File: config.mk
export PLATFORM = ihp-sg13g2
export DESIGN_NAME = cook_sequencer
export DESIGN_NICKNAME = d
export VERILOG_FILES = /design/src/rtl/cook_sequencer_pkg.sv /design/src/rtl/edge_det.sv /design/src/rtl/cook_sequencer.sv
export SDC_FILE = /design/constraint.sdc
export NUM_CORES = 1
export LEC_CHECK = 0
export ABC_AREA = 1
export BUFFER_PORTS_ARGS = -buffer_cell sg13g2_buf_2
export CAP_MARGIN = 10
export CORE_UTILIZATION = 45
export CTS_CLUSTER_DIAMETER = 50
export CTS_CLUSTER_SIZE = 6
export DETAILED_ROUTE_END_ITERATION = 8
export GPL_ROUTABILITY_DRIVEN = 0
export PLACE_DENSITY = 0.7
export SYNTH_ARGS = -nofsm -noshare
export SYNTH_HDL_FRONTEND = slang
export SYNTH_SLANG_ARGS = --single-unit
File: constraint.sdc
create_clock -name clock -period 2.25 [get_ports clock]
set_clock_uncertainty 0.15 [all_clocks]
set_input_delay 0.3375 -clock clock [delete_from_list [all_inputs] [get_ports clock]]
set_output_delay 0.3375 -clock clock [all_outputs]
set_load 0.01 [all_outputs]
File: src/rtl/cook_sequencer_pkg.sv
// Shared types and constants for the microwave cook sequencer.
package cook_sequencer_pkg;

  typedef enum logic [1:0] {
    ST_IDLE  = 2'd0,
    ST_ENTRY = 2'd1,
    ST_COOK  = 2'd2,
    ST_PAUSE = 2'd3
  } state_e;

  typedef enum logic {
    EDGE_RISE = 1'b0,
    EDGE_FALL = 1'b1
  } edge_pol_e;

  localparam logic [3:0] BCD_MAX = 4'd9;

  function automatic logic is_bcd(input logic [3:0] d);
    return d <= BCD_MAX;
  endfunction

endpackage

File: src/rtl/edge_det.sv
// Registered edge detector with a one-cycle output pulse; POL selects rising or falling edge.
module edge_det
  import cook_sequencer_pkg::*;
#(
  parameter edge_pol_e POL = EDGE_RISE
) (
  input  logic clock,
  input  logic clearn,
  input  logic sig,
  output logic pulse
);

  // History resets to the post-edge level so an input already asserted
  // when reset releases does not register as a fresh edge.
  localparam logic POST_LEVEL = (POL == EDGE_RISE);

  logic prev;

  // NOTE: sequential state uses non-blocking assignments so every flop
  // samples pre-edge values regardless of statement order.
  always_ff @(posedge clock or negedge clearn) begin
    if (!clearn) begin
      prev  <= POST_LEVEL;
      pulse <= 1'b0;
    end else begin
      prev  <= sig;
      pulse <= (POL == EDGE_RISE) ? (sig & ~prev) : (~sig & prev);
    end
  end

endmodule

File: src/rtl/cook_sequencer.sv
// Microwave front-panel sequencer: keypad entry, cook/pause/done control, timer strobes.
// Optional idle auto-clear in ENTRY is enabled by defining ENTRY_TIMEOUT_EN.
module cook_sequencer
  import cook_sequencer_pkg::*;
#(
  parameter int TIMEOUT_CYCLES = 30000,
  parameter int TO_W           = 15
) (
  input  logic        clock,
  input  logic        clearn,
  input  logic [3:0]  digit,
  input  logic        loadn,
  input  logic        pgt,
  input  logic        start_n,
  input  logic        stop_n,
  input  logic        door_closed,
  input  logic        timer_zero,
  output logic        key_enable,
  output logic [15:0] entry,
  output logic        load_timer,
  output logic        count_en,
  output logic        done,
  output logic [1:0]  state
);

  state_e      cur_state, next_state;
  logic [15:0] next_entry;
  logic        next_load, next_done;
  logic        pgt_evt, start_evt, stop_evt;
  logic [3:0]  digit_q;
  logic        loadn_q;
  logic        key;
  logic        timeout;

  edge_det #(.POL(EDGE_RISE)) u_pgt_edge (
    .clock (clock), .clearn(clearn), .sig(pgt),     .pulse(pgt_evt)
  );
  edge_det #(.POL(EDGE_FALL)) u_start_edge (
    .clock (clock), .clearn(clearn), .sig(start_n), .pulse(start_evt)
  );
  edge_det #(.POL(EDGE_FALL)) u_stop_edge (
    .clock (clock), .clearn(clearn), .sig(stop_n),  .pulse(stop_evt)
  );

  // Digit and loadn are delayed one cycle to line up with the registered pgt pulse.
  always_ff @(posedge clock or negedge clearn) begin
    if (!clearn) begin
      digit_q <= 4'd0;
      loadn_q <= 1'b1;
    end else begin
      digit_q <= digit;
      loadn_q <= loadn;
    end
  end

  assign key = pgt_evt & ~loadn_q & is_bcd(digit_q);

`ifdef ENTRY_TIMEOUT_EN
  logic [TO_W-1:0] to_cnt;

  assign timeout = (to_cnt == TO_W'(TIMEOUT_CYCLES - 1));

  always_ff @(posedge clock or negedge clearn) begin
    if (!clearn) begin
      to_cnt <= '0;
    end else if (cur_state != ST_ENTRY || key) begin
      to_cnt <= '0;
    end else if (!timeout) begin
      to_cnt <= to_cnt + 1'b1;
    end
  end
`else
  assign timeout = 1'b0;
`endif

  // NOTE: every always_comb output gets a default first, so no path can
  // leave a value unassigned and infer a latch.
  always_comb begin
    next_state = cur_state;
    next_entry = entry;
    next_load  = 1'b0;
    next_done  = 1'b0;
    case (cur_state)
      ST_IDLE: begin
        if (key) begin
          next_entry = {12'h000, digit_q};
          next_state = ST_ENTRY;
        end
      end
      ST_ENTRY: begin
        if (stop_evt) begin
          next_entry = 16'h0000;
          next_state = ST_IDLE;
        end else if (start_evt && door_closed && entry != 16'h0000) begin
          next_load  = 1'b1;
          next_state = ST_COOK;
        end else if (timeout) begin
          next_entry = 16'h0000;
          next_state = ST_IDLE;
        end else if (key) begin
          next_entry = {entry[11:0], digit_q};
        end
      end
      ST_COOK: begin
        if (timer_zero) begin
          next_done  = 1'b1;
          next_entry = 16'h0000;
          next_state = ST_IDLE;
        end else if (stop_evt || !door_closed) begin
          next_state = ST_PAUSE;
        end
      end
      ST_PAUSE: begin
        if (stop_evt) begin
          next_entry = 16'h0000;
          next_state = ST_IDLE;
        end else if (start_evt && door_closed) begin
          next_state = ST_COOK;
        end
      end
      default: begin
        next_state = ST_IDLE;
      end
    endcase
  end

  // NOTE: the entry register is a handful of flops feeding the timer, not a
  // memory array, so it is reset along with the rest of the state.
  always_ff @(posedge clock or negedge clearn) begin
    if (!clearn) begin
      cur_state  <= ST_IDLE;
      entry      <= 16'h0000;
      load_timer <= 1'b0;
      done       <= 1'b0;
    end else begin
      cur_state  <= next_state;
      entry      <= next_entry;
      load_timer <= next_load;
      done       <= next_done;
    end
  end

  // Decoded from state so that reset and door opening both remove count enable at once.
  assign count_en   = (cur_state == ST_COOK) && door_closed;
  assign key_enable = (cur_state == ST_IDLE) || (cur_state == ST_ENTRY);
  assign state      = cur_state;

endmodule

==> results summary, run 1 <==
The overall die area is 12550 um^2. The number of maximum-capacitance constraint violations is 0. Summing the sequential cell areas from Yosys gives 56.86% of the chip area. The buffer type at the clock tree root is sg13g2_buf_4. The area growth from synthesis to layout is 16.58%. The static leakage power came out at 180.9 nW. The tap cell count came out at 0. The largest stage delay on the critical path came out at 0.24 ns. The run finished with clean final reports. The ratio of final minimum period to clock period is 63.05%. The buffers inserted during post-CTS setup optimization is 0. The cell family contributing the most delay on the critical path is simple AND/OR/NAND/NOR gates. The count of nets left with antenna violations once routing finished came out at 0. Setup repair after global routing left no endpoint under its margin. The worst-path maximum fanout is 8. The overflow left after global routing is 0. In this run the deepest clock path goes through 2 buffers. The number of max-fanout violations in the final report was 0. The total of warnings raised by yosys is 1. The count of buffers inserted at the top-level ports came out at 33. The synthesized net count came out at 175.

After detailed routing, the number of remaining DRC violations is 0. From left edge to right edge, the die measures ~110 um. The post-synthesis cell count came out at ~160. By startpoint and endpoint, the worst setup path is classified as reg -> reg. The number of cell rows came out at 20. The total routing usage reported by global routing came out at around 5.5%. The library cell contributing the largest single delay on the critical path is sg13g2_dfrbpq_1. Clock-pin slew was measured on the worst setup and hold paths at 0.04 ns. The die extent in y is about 110 um. STA classifies the critical path endpoint as a register.

In the routed layout, each cell is associated on average with a via count of 5.439. Data on the critical path arrives at its endpoint at between 1 and 1.5 ns. The number of buffers added to fix hold violations after cts is 0. The final hold violation count came out at 0.

The number of nets in the finished design is between 200 and 250. The number of setup violations in the final report came out at 0. The routed wire length came out at 4427 um. The worst ir drop on vdd came out at around 3.9 mV. The average instance area after synthesis came out at 16.39 um^2. The number of antenna cells inserted came out at 0. The average wire per cell in the routed design came out at 20.88 um. The number of synthesized register bits came out at 31. The post-route worst hold slack is about 0.05 ns.

The maximum number of pins on one net before global-route repair came out at 9. The count of cells resized by post-cts repair came out at 0. The setup TNS after final layout is 0 ns. The H-tree level count is 3. The core utilization of the finished layout is between 50% and 60%. Counting stages on the worst path, the most repeated cell is sg13g2_nand2_2. The top cell types in the final layout, fill and taps aside, are 33 x sg13g2_buf_2, 32 x sg13g2_nand2_1, 31 x sg13g2_dfrbpq_1, 21 x sg13g2_nand3_1, 21 x sg13g2_nand2_2. The power per standard cell area is a little over 500 nW/um^2. The clock tree from TritonCTS is done. The distinct cell type count after synthesis is 18.

The kind of path behind the tightest hold check is in -> reg. The worst path buffer plus inverter count came out at 1. The initial core utilization came out at 46.29%. The TritonCTS sink count came out at 31.

The number of detailed-route iterations in the first pass came out at 4. The type of element launching the critical path is a register. The area inside the core boundary is 5770 um^2.

The HPWL after detailed placement is 3469 um. The actual transition at the worst max-transition pin is 0.2439 ns. The first-pass GRT wire length is ~7000 um. The worst endpoint required time came out at 2.21 ns.

Leaving out fill and tap cells, the most frequent cell in the layout is sg13g2_buf_2. The final number of max-transition violations is 0. The number of antenna violations at the first check in global routing came to 0. The vias after detailed routing came out at 1153. The worst relative slew slack came out at between 90% and 100%. The TritonCTS buffer count is 9. The post-route netlist has 33.49% of its cells at a drive strength greater than 1. The signal on the critical path passes through nand2_1, nor2_2, nand3_1, nand2_2, buf_1, nand2_2, nand2_2. The number of top-level pins is 34. The maximum clock frequency is 704.9 MHz. The post-synth design cell area came out at ~2700 um^2. The final critical path time including I/O delays and setup came out at 1.419 ns. The detailed router's first-iteration violation count came out at roughly 70. The number of global-route vias before repair came out at 1187. Clock latency on the worst-skew pair, taken at its later pin, is 0.22 ns.
## routing by layer
layer / vias up / wire length, um / GRT usage, %
Metal1: 633 / - / -
Metal5: - / 0 / 0
Metal4: 0 / 76 / 0
Metal3: 19 / 1780 / 7.775
Metal2: 501 / 2570 / 14.97
## kinds of logic after synthesis
group	Yosys count	share of synthesized area (%)
compound gates	3	1.223
buf+inv	18	5.842
flops	31	56.86
simple gates	111	36.07
## Yosys cell counts, drive strengths merged
library cell / count / area share (%)
o21ai: 1 / 0.34
nand2b: 1 / 0.34
dfrbpq: 31 / 57
nand2: 53 / 17
nor2b: 17 / 5.8
nand3: 21 / 7.1
nand4: 1 / 0.41
buf: 5 / 2.7
nor2: 18 / 5.2
inv: 13 / 3.1
a21oi: 2 / 0.88
## cell type report
type / instances / area, um^2
Multi-Input combinational cell: 114 / 996.1
Fill cell: 334 / 2656
Clock buffer: 9 / 130.6
Clock inverter: 1 / 5.443
Timing Repair Buffer: 44 / 379.2
Inverter: 13 / 83.46
Sequential cell: 31 / 1519
## stage by stage
stage | instance area [um^2] | power (mW) | instances | setup slack, ns
finish | 3114 | 1.619 | 212 | 0.8313
global route | 3114 | 1.708 | 212 | 0.7080
CTS | 3114 | 1.635 | 212 | 0.8229
detailed placement | 2977 | 1.359 | 202 | 0.7696
global placement | 2977 | 1.346 | 202 | 0.7959
floorplan | 2671 | 1.215 | 163 | 1.042
## worst register-to-register path, stage delays in order (launching register included)
cell and delay, ns:
sg13g2_dfrbpq_1 0.24, sg13g2_nand2_1 0.15, sg13g2_nor2_2 0.10, sg13g2_nand3_1 0.21, sg13g2_nand2_2 0.09, sg13g2_buf_1 0.24, sg13g2_nand2_2 0.09, sg13g2_nand2_2 0.03
## worst paths after layout
path | slack [ns] | end | depth (start not counted) | from
max reg2reg | 0.83 | entry[12] | 7 | state[0]
max in group asynchronous | 1.26 | entry[7] | 3 | clearn
min in group asynchronous | 0.16 | u_stop_edge.pulse | 1 | clearn
min | 0.05 | digit_q[2] | 1 | digit[2]
max | 0.83 | entry[12] | 7 | state[0]
min reg2reg | 0.11 | u_stop_edge.pulse | 1 | u_stop_edge.prev
## report_power, final
group          total, mW  switching [mW]  internal (mW)
Clock              0.273           0.126          0.147
Sequential         0.940          0.0653          0.874
Combinational      0.405           0.234          0.172
## flip-flops by register name, indices dropped and copies added, names as in the netlist
| register | count |
|---|---|
| u_pgt_edge.pulse | 1 |
| state | 2 |
| loadn_q | 1 |
| u_stop_edge.pulse | 1 |
| entry | 16 |
| done | 1 |
| digit_q | 4 |
| u_start_edge.prev | 1 |
| load_timer | 1 |
| u_pgt_edge.prev | 1 |
| u_stop_edge.prev | 1 |
| u_start_edge.pulse | 1 |
No activity file was read; power rests on OpenSTA's default activity.
==> run 2: changes to the inputs <==
clock period = 1.4 ns   (was 2.25 ns; I/O delays follow)
==> results summary, run 2 (synthesis gave the netlist of run 1 again) <==
The startpoint-to-endpoint class of the critical path is reg -> reg. The post-detailed-route via-to-cell ratio came out at 5.306. Entering global routing, the biggest net connects 9 pins. Setup repair after global routing left no endpoint under its margin. After legalization and detailed placement, the total HPWL measured 3479 um. The worst register-to-register path has a setup slack of 0.14 ns.

The worst ir drop on vdd is roughly 4.1 mV. The number of antenna cells inserted is 0. The H-tree level count came out at 3. The library cell contributing the largest single delay on the critical path is sg13g2_dfrbpq_1. The number of detailed-route iterations in the first pass came out at 4. The remaining design rule violation count is 0. Summed over all layers, the global routing overflow is 0. The kind of end point of the critical path is a register. For this design, the sink count on the clock tree is 31. For the worst setup path, the data required time is 1.35 ns. The routed wire length is 4456 um.

The sum of Metal3 wire segment lengths after detailed routing came out at 1780 um. The number of antenna violations at the first check in global routing is 0. The final number of max-transition violations came out at 0. On the worst path, the slowest cell contributes a delay of roughly 0.24 ns. The number of max-fanout violations in the final report is 0.

The ratio of final minimum period to clock period came out at between 90% and 100%. The die outline width came out at 112.0 um. The flip-flop count of the largest register after layout came out at 16. The worst relative slew slack is 90.55%. The final hold violation count came out at 0. The number of nets in the finished design is 235. The layout cell share with drive strength beyond 1 is between 30% and 40%.

For this run, the total global-route usage over all layers was measured as 5.471%. The first-pass GRT wire length is around 7400 um. Setup violations remaining at the end of the flow were counted as 0. The buffers inserted during post-CTS setup optimization came out at 0. The power per standard cell area is 801.6 nW/um^2. Tap insertion was completed with 0 tapcells. The critical path goes through a21oi_1, inv_2, nor2_1, nor2_2, buf_1, nand3_1, nand2_2. Dividing the detail-routed wire length by the instance count gives approximately 20 um.

In this run the critical register-to-register path is launched from state[0]. The library cells used most frequently in the layout, excluding fill and tap cells, are 36 x sg13g2_buf_2, 32 x sg13g2_nand2_1, 31 x sg13g2_dfrbpq_1, 21 x sg13g2_nand3_1, 21 x sg13g2_nand2_2. Along the worst path, the maximum fanout reaches 8. The final critical path time including I/O delays and setup is about 1.3 ns.

Across the run, the number of max-cap violations was 0. The setup TNS after final layout came out at 0 ns. The die extent in y is 112.0 um.

The number of cell rows is 20. The static leakage power came out at 175.0 nW. The initial core utilization is 46.29%. The end of the worst register-to-register path is entry[15].

With fillers left out, the area of the finished cells amounts to 3264 um^2. The placement-stage cell area came out at 2997 um^2. The clock latency of the later-clocked register in the worst-skew pair is 0.22 ns.

The number of instances in the placed design came out at 204. The maximum count of clock buffers along a single path came out at 2. The data arrival time of the critical path came out at between 1 and 1.5 ns. The length of routed wiring on Metal2 is ~2600 um. The number of global-route vias before repair is 1223. Based on the critical path, the design can be clocked at up to 791.2 MHz. The number of non-filler instances in the completed layout came out at 222. The tree is rooted in a sg13g2_buf_4. The area added between synthesis and finish came out at 22.21%.

The number of routed nets with antenna violations is 0. The capture point of the worst path is entry[15]. The count of buffers inserted at the top-level ports came out at 33. TritonCTS built the clock tree. The run finished with clean final reports.

The overall die area came out at 12550 um^2. The floorplan step defined a core boundary enclosing 5770 um^2. The tightest min-delay check is of the in -> reg type.

The TritonCTS buffer count came out at 9. The CTS clock-pin slew for the worst setup and hold paths came out at 0.04 ns. The worst setup path is launched from a register.

The vias after detailed routing came out at 1178. The most critical setup path has its startpoint at state[0]. The depth of the worst register-to-register path is 7. Detailed routing placed a total of 56 um of wire on Metal4. The number of top-level pins is 34. After the first detailed-routing iteration, the DRC count stood at 65. At the pin with the least slew margin, the transition time is 0.2369 ns. entry holds more flip-flops than any other register.

The commonest non-fill, non-tap cell in the layout is sg13g2_buf_2.
## run 2: cell count changes in the layout (fill, tap and decap cells not counted), sizes merged
cell         previous run  this run
dlygate4sd3             0         8
buf                    53        55
## run 2: worst min path at each step
stage / from / endpoint / depth (start not counted)
after floorplan: u_pgt_edge.prev / u_pgt_edge.pulse / 2
after global placement: u_pgt_edge.prev / u_pgt_edge.pulse / 2
after detailed placement: u_stop_edge.prev / u_stop_edge.pulse / 1
after CTS: timer_zero / done / 3
after global routing: timer_zero / done / 3
final: timer_zero / done / 3
## run 2: per-layer routing
metal	vias up	GRT usage [%]	share of wire, %
Metal5	-	0	0
Metal2	510	14.62	59
Metal4	0	0	1.3
Metal3	13	8.094	40
Metal1	655	-	-
## run 2: area by class of cell
type	count	area (um^2)
Timing Repair Buffer	54	529.8
Inverter	13	83.46
Clock buffer	9	130.6
Sequential cell	31	1519
Clock inverter	1	5.443
Multi-Input combinational cell	114	996.1
Fill cell	320	2506
## run 2: through the flow
| stage | setup slack (ns) | util [%] | power [mW] | hold WS, ns |
|---|---|---|---|---|
| after floorplan | 0.2510 | - | 1.952 | 0.08883 |
| after global placement | 0.1375 | 51.95 | 2.174 | 0.09586 |
| after detailed placement | 0.1332 | 51.95 | 2.194 | 0.1029 |
| after CTS | 0.1386 | 56.57 | 2.641 | 0.02115 |
| after global routing | 0.03059 | 56.57 | 2.763 | 0.02664 |
| final | 0.1361 | 56.57 | 2.617 | 0.02817 |
## run 2: where the power goes
group	internal (mW)	switching, mW
Combinational	0.297	0.381
Sequential	1.41	0.102
Clock	0.236	0.195
## run 2: worst max-delay path, delay by kind of cell (launching register included)
| kind | cells | cell delay, ns |
|---|---|---|
| compound gates | 1 | 0.10 |
| flops | 1 | 0.24 |
| buf+inv | 2 | 0.26 |
| simple gates | 4 | 0.39 |
## run 2: what timing repair did
item,4_1_cts,5_1_grt
resized for setup,0,0
hold endpoints to repair,11,0
hold buffers,8,0
endpoints found under the setup margin,0,0
==> run 3: changes to the inputs <==
BUFFER_PORTS_ARGS = -buffer_cell sg13g2_buf_4   (was -buffer_cell sg13g2_buf_2)
CTS_CLUSTER_SIZE = 5   (was 6)
==> results summary, run 3 (synthesis gave the netlist of run 1 again) <==
The Metal4 layer wire length in the routed design came out at 118 um. VDD sags by at most 8.508 mV. The number of cell rows came out at 20. For this run, the share of the core covered by cells in the final layout is 60.06%. The final critical path time including I/O delays and setup came out at 1.275 ns. The number of max-fanout violations in the final report is 0.

The final hold violation count came out at 0. The multi-input gate area in the final layout is 996.1 um^2. The reg2reg setup slack is 0.12 ns. Along the worst path, the maximum fanout reaches 8. The H-tree level count came out at 3. The number of antenna violations at the first check in global routing is 0. The beginning of the worst register-to-register path is state[0]. The total routing usage reported by global routing is 5.954%.

The clock tree from TritonCTS is done. The area inside the core boundary is 5770 um^2. The worst hold path terminates at done. The critical path in this run is classified as reg -> reg. The TritonCTS sink count is 31. The number of non-filler instances in the completed layout is 225. The worst hold path was traced through 3 stages. The count of buffers inserted at the top-level ports is 33. The worst path buffer plus inverter count came out at 2. The setup TNS after final layout is 0 ns.

The vias after detailed routing is 1193. The placement-stage cell area is 3195 um^2. The worst register-to-register path ends at entry[9]. Measured along the x axis, the die boundary spans 112.0 um.

The largest individual stage delay along the critical path comes from the cell sg13g2_dfrbpq_1. The routed design uses 1895 um of Metal3 wire. The overflow left after global routing is 0. The worst relative slew slack is 90.46%.

The flip-flop count of the largest register after layout is 16. The TritonCTS buffer count came out at 9. In this run the clock root is driven by a sg13g2_buf_4. The worst setup path is captured at a register. The remaining design rule violation count is 0. The sequential standard cell area came out at ~1500 um^2. In this run the vertical extent of the chip is 112.0 um. The pre-antenna-repair detailed-routing pass consisted of 4 iterations. For this design the ratio of total power to cell area is between 700 and 800 nW/um^2. The worst setup path is launched from a register. Overall power consumption after layout is estimated at 2.714 mW. In this design, the stage delay of the slowest critical-path cell is 0.25 ns. The static leakage power came out at approximately 170 nW. During I/O placement, the number of pins put on the boundary was 34. The slack of the critical path came out at 0.1245 ns.

Routed signal wires occupy layers up through Metal4. Before CTS, the worst setup slack after placement is ~0.12 ns. The length of routed wiring on Metal2 came out at 2701 um. Of the cells placed in the final design, the portion with a size suffix greater than 1 is around a third. The commonest non-fill, non-tap cell in the layout is sg13g2_buf_4. The number of global-route vias before repair is 1266. The depth of the worst register-to-register path came out at 7. The post-detailed-route via-to-cell ratio came out at 5.302. At the pin with the least slew margin, the transition time is 0.2392 ns. The kind of path behind the tightest hold check is in -> reg. The maximum count of clock buffers along a single path is 2. The overall die area came out at 12550 um^2.

The clock latency of the later-clocked register in the worst-skew pair came out at 0.22 ns. Counting stages on the worst path, the most repeated cell is sg13g2_nand3_1. The number of fill cells in the layout came out at 311.

The cell family contributing the most delay on the critical path is simple AND/OR/NAND/NOR gates. The HPWL after detailed placement came out at 3688 um. The initial core utilization is between 40% and 50%. The run finished with clean final reports. entry holds more flip-flops than any other register.

The detailed router's first-iteration violation count is 71. Summed over all layers, the routed wires come to 4716 um. The post-route worst hold slack is 0.02059 ns.

The buffers inserted during post-CTS setup optimization came out at 0. Setup repair after global routing left no endpoint under its margin. The final number of max-transition violations is 0. The number of setup violations in the final report came out at 0. The CTS clock-pin slew for the worst setup and hold paths came out at about 0.040 ns. At the worst endpoint, the arrival time is 1.23 ns. The maximum clock frequency came out at 784.0 MHz. The number of antenna cells inserted is 0. The critical path goes through nand2_1, nor2_2, nand3_1, buf_2, buf_1, nand3_1, nand2_2.

At the end of the flow, the number of nets in the layout was 238. The worst endpoint required time is 1.36 ns. The maximum number of pins on one net before global-route repair is 9. Leaving out fill and tap cells, the most frequent cells in the layout are 42 x sg13g2_buf_4, 32 x sg13g2_nand2_1, 31 x sg13g2_dfrbpq_1, 21 x sg13g2_nand3_1, 21 x sg13g2_nand2_2.

The number of routed nets with antenna violations is 0. After detailed placement, the design holds a cell count of 207. The first-pass GRT wire length came out at 7970 um. The area growth from synthesis to layout is 29.76%. The ratio of final minimum period to clock period came out at roughly nine tenths. The final instance area is about 3500 um^2. The start point of the worst min-delay path is timer_zero. The number of maximum-capacitance constraint violations is 0. The tap cell count came out at 0. Dividing the detail-routed wire length by the instance count gives around 21 um.
[run 3: how the worst max path moves through the flow]
stage	startpoint	to	slack, ns	cells after the start
after floorplan	state[0]	entry[10]	0.25	8
after global placement	state[0]	entry[6]	0.13	7
after detailed placement	state[0]	entry[7]	0.12	7
after CTS	state[0]	entry[7]	0.11	7
after global routing	entry[6]	entry[4]	0.008	9
final	state[0]	entry[9]	0.12	7
[run 3: cell type report]
cell class,count,area share [%]
multi-input cells,114,28.74
inverters,13,2.461
flip-flops and latches,31,43.82
repair buffers,57,21.05
clock inverters,1,0.1571
clock buffers,9,3.770
[run 3: timing repair]
action,CTS,global route
setup endpoints to repair,0,3
resized for setup,0,2
hold buffers,8,0
endpoints found under the hold margin,11,0
[run 3: power breakdown]
group / switching, mW / internal [mW]
Clock: 0.207 / 0.237
Combinational: 0.397 / 0.368
Sequential: 0.0996 / 1.40
Total: 0.704 / 2.01
[run 3: layer usage]
layer   up-vias  track usage [%]
Metal3       24            8.094
Metal4        0                0
Metal1      658                -
Metal5        -                0
Metal2      511            16.87
[run 3: worst min-delay path, stage by stage]
cell,delay (ns)
sg13g2_buf_4,0.06
sg13g2_inv_1,0.05
sg13g2_nor2_1,0.04
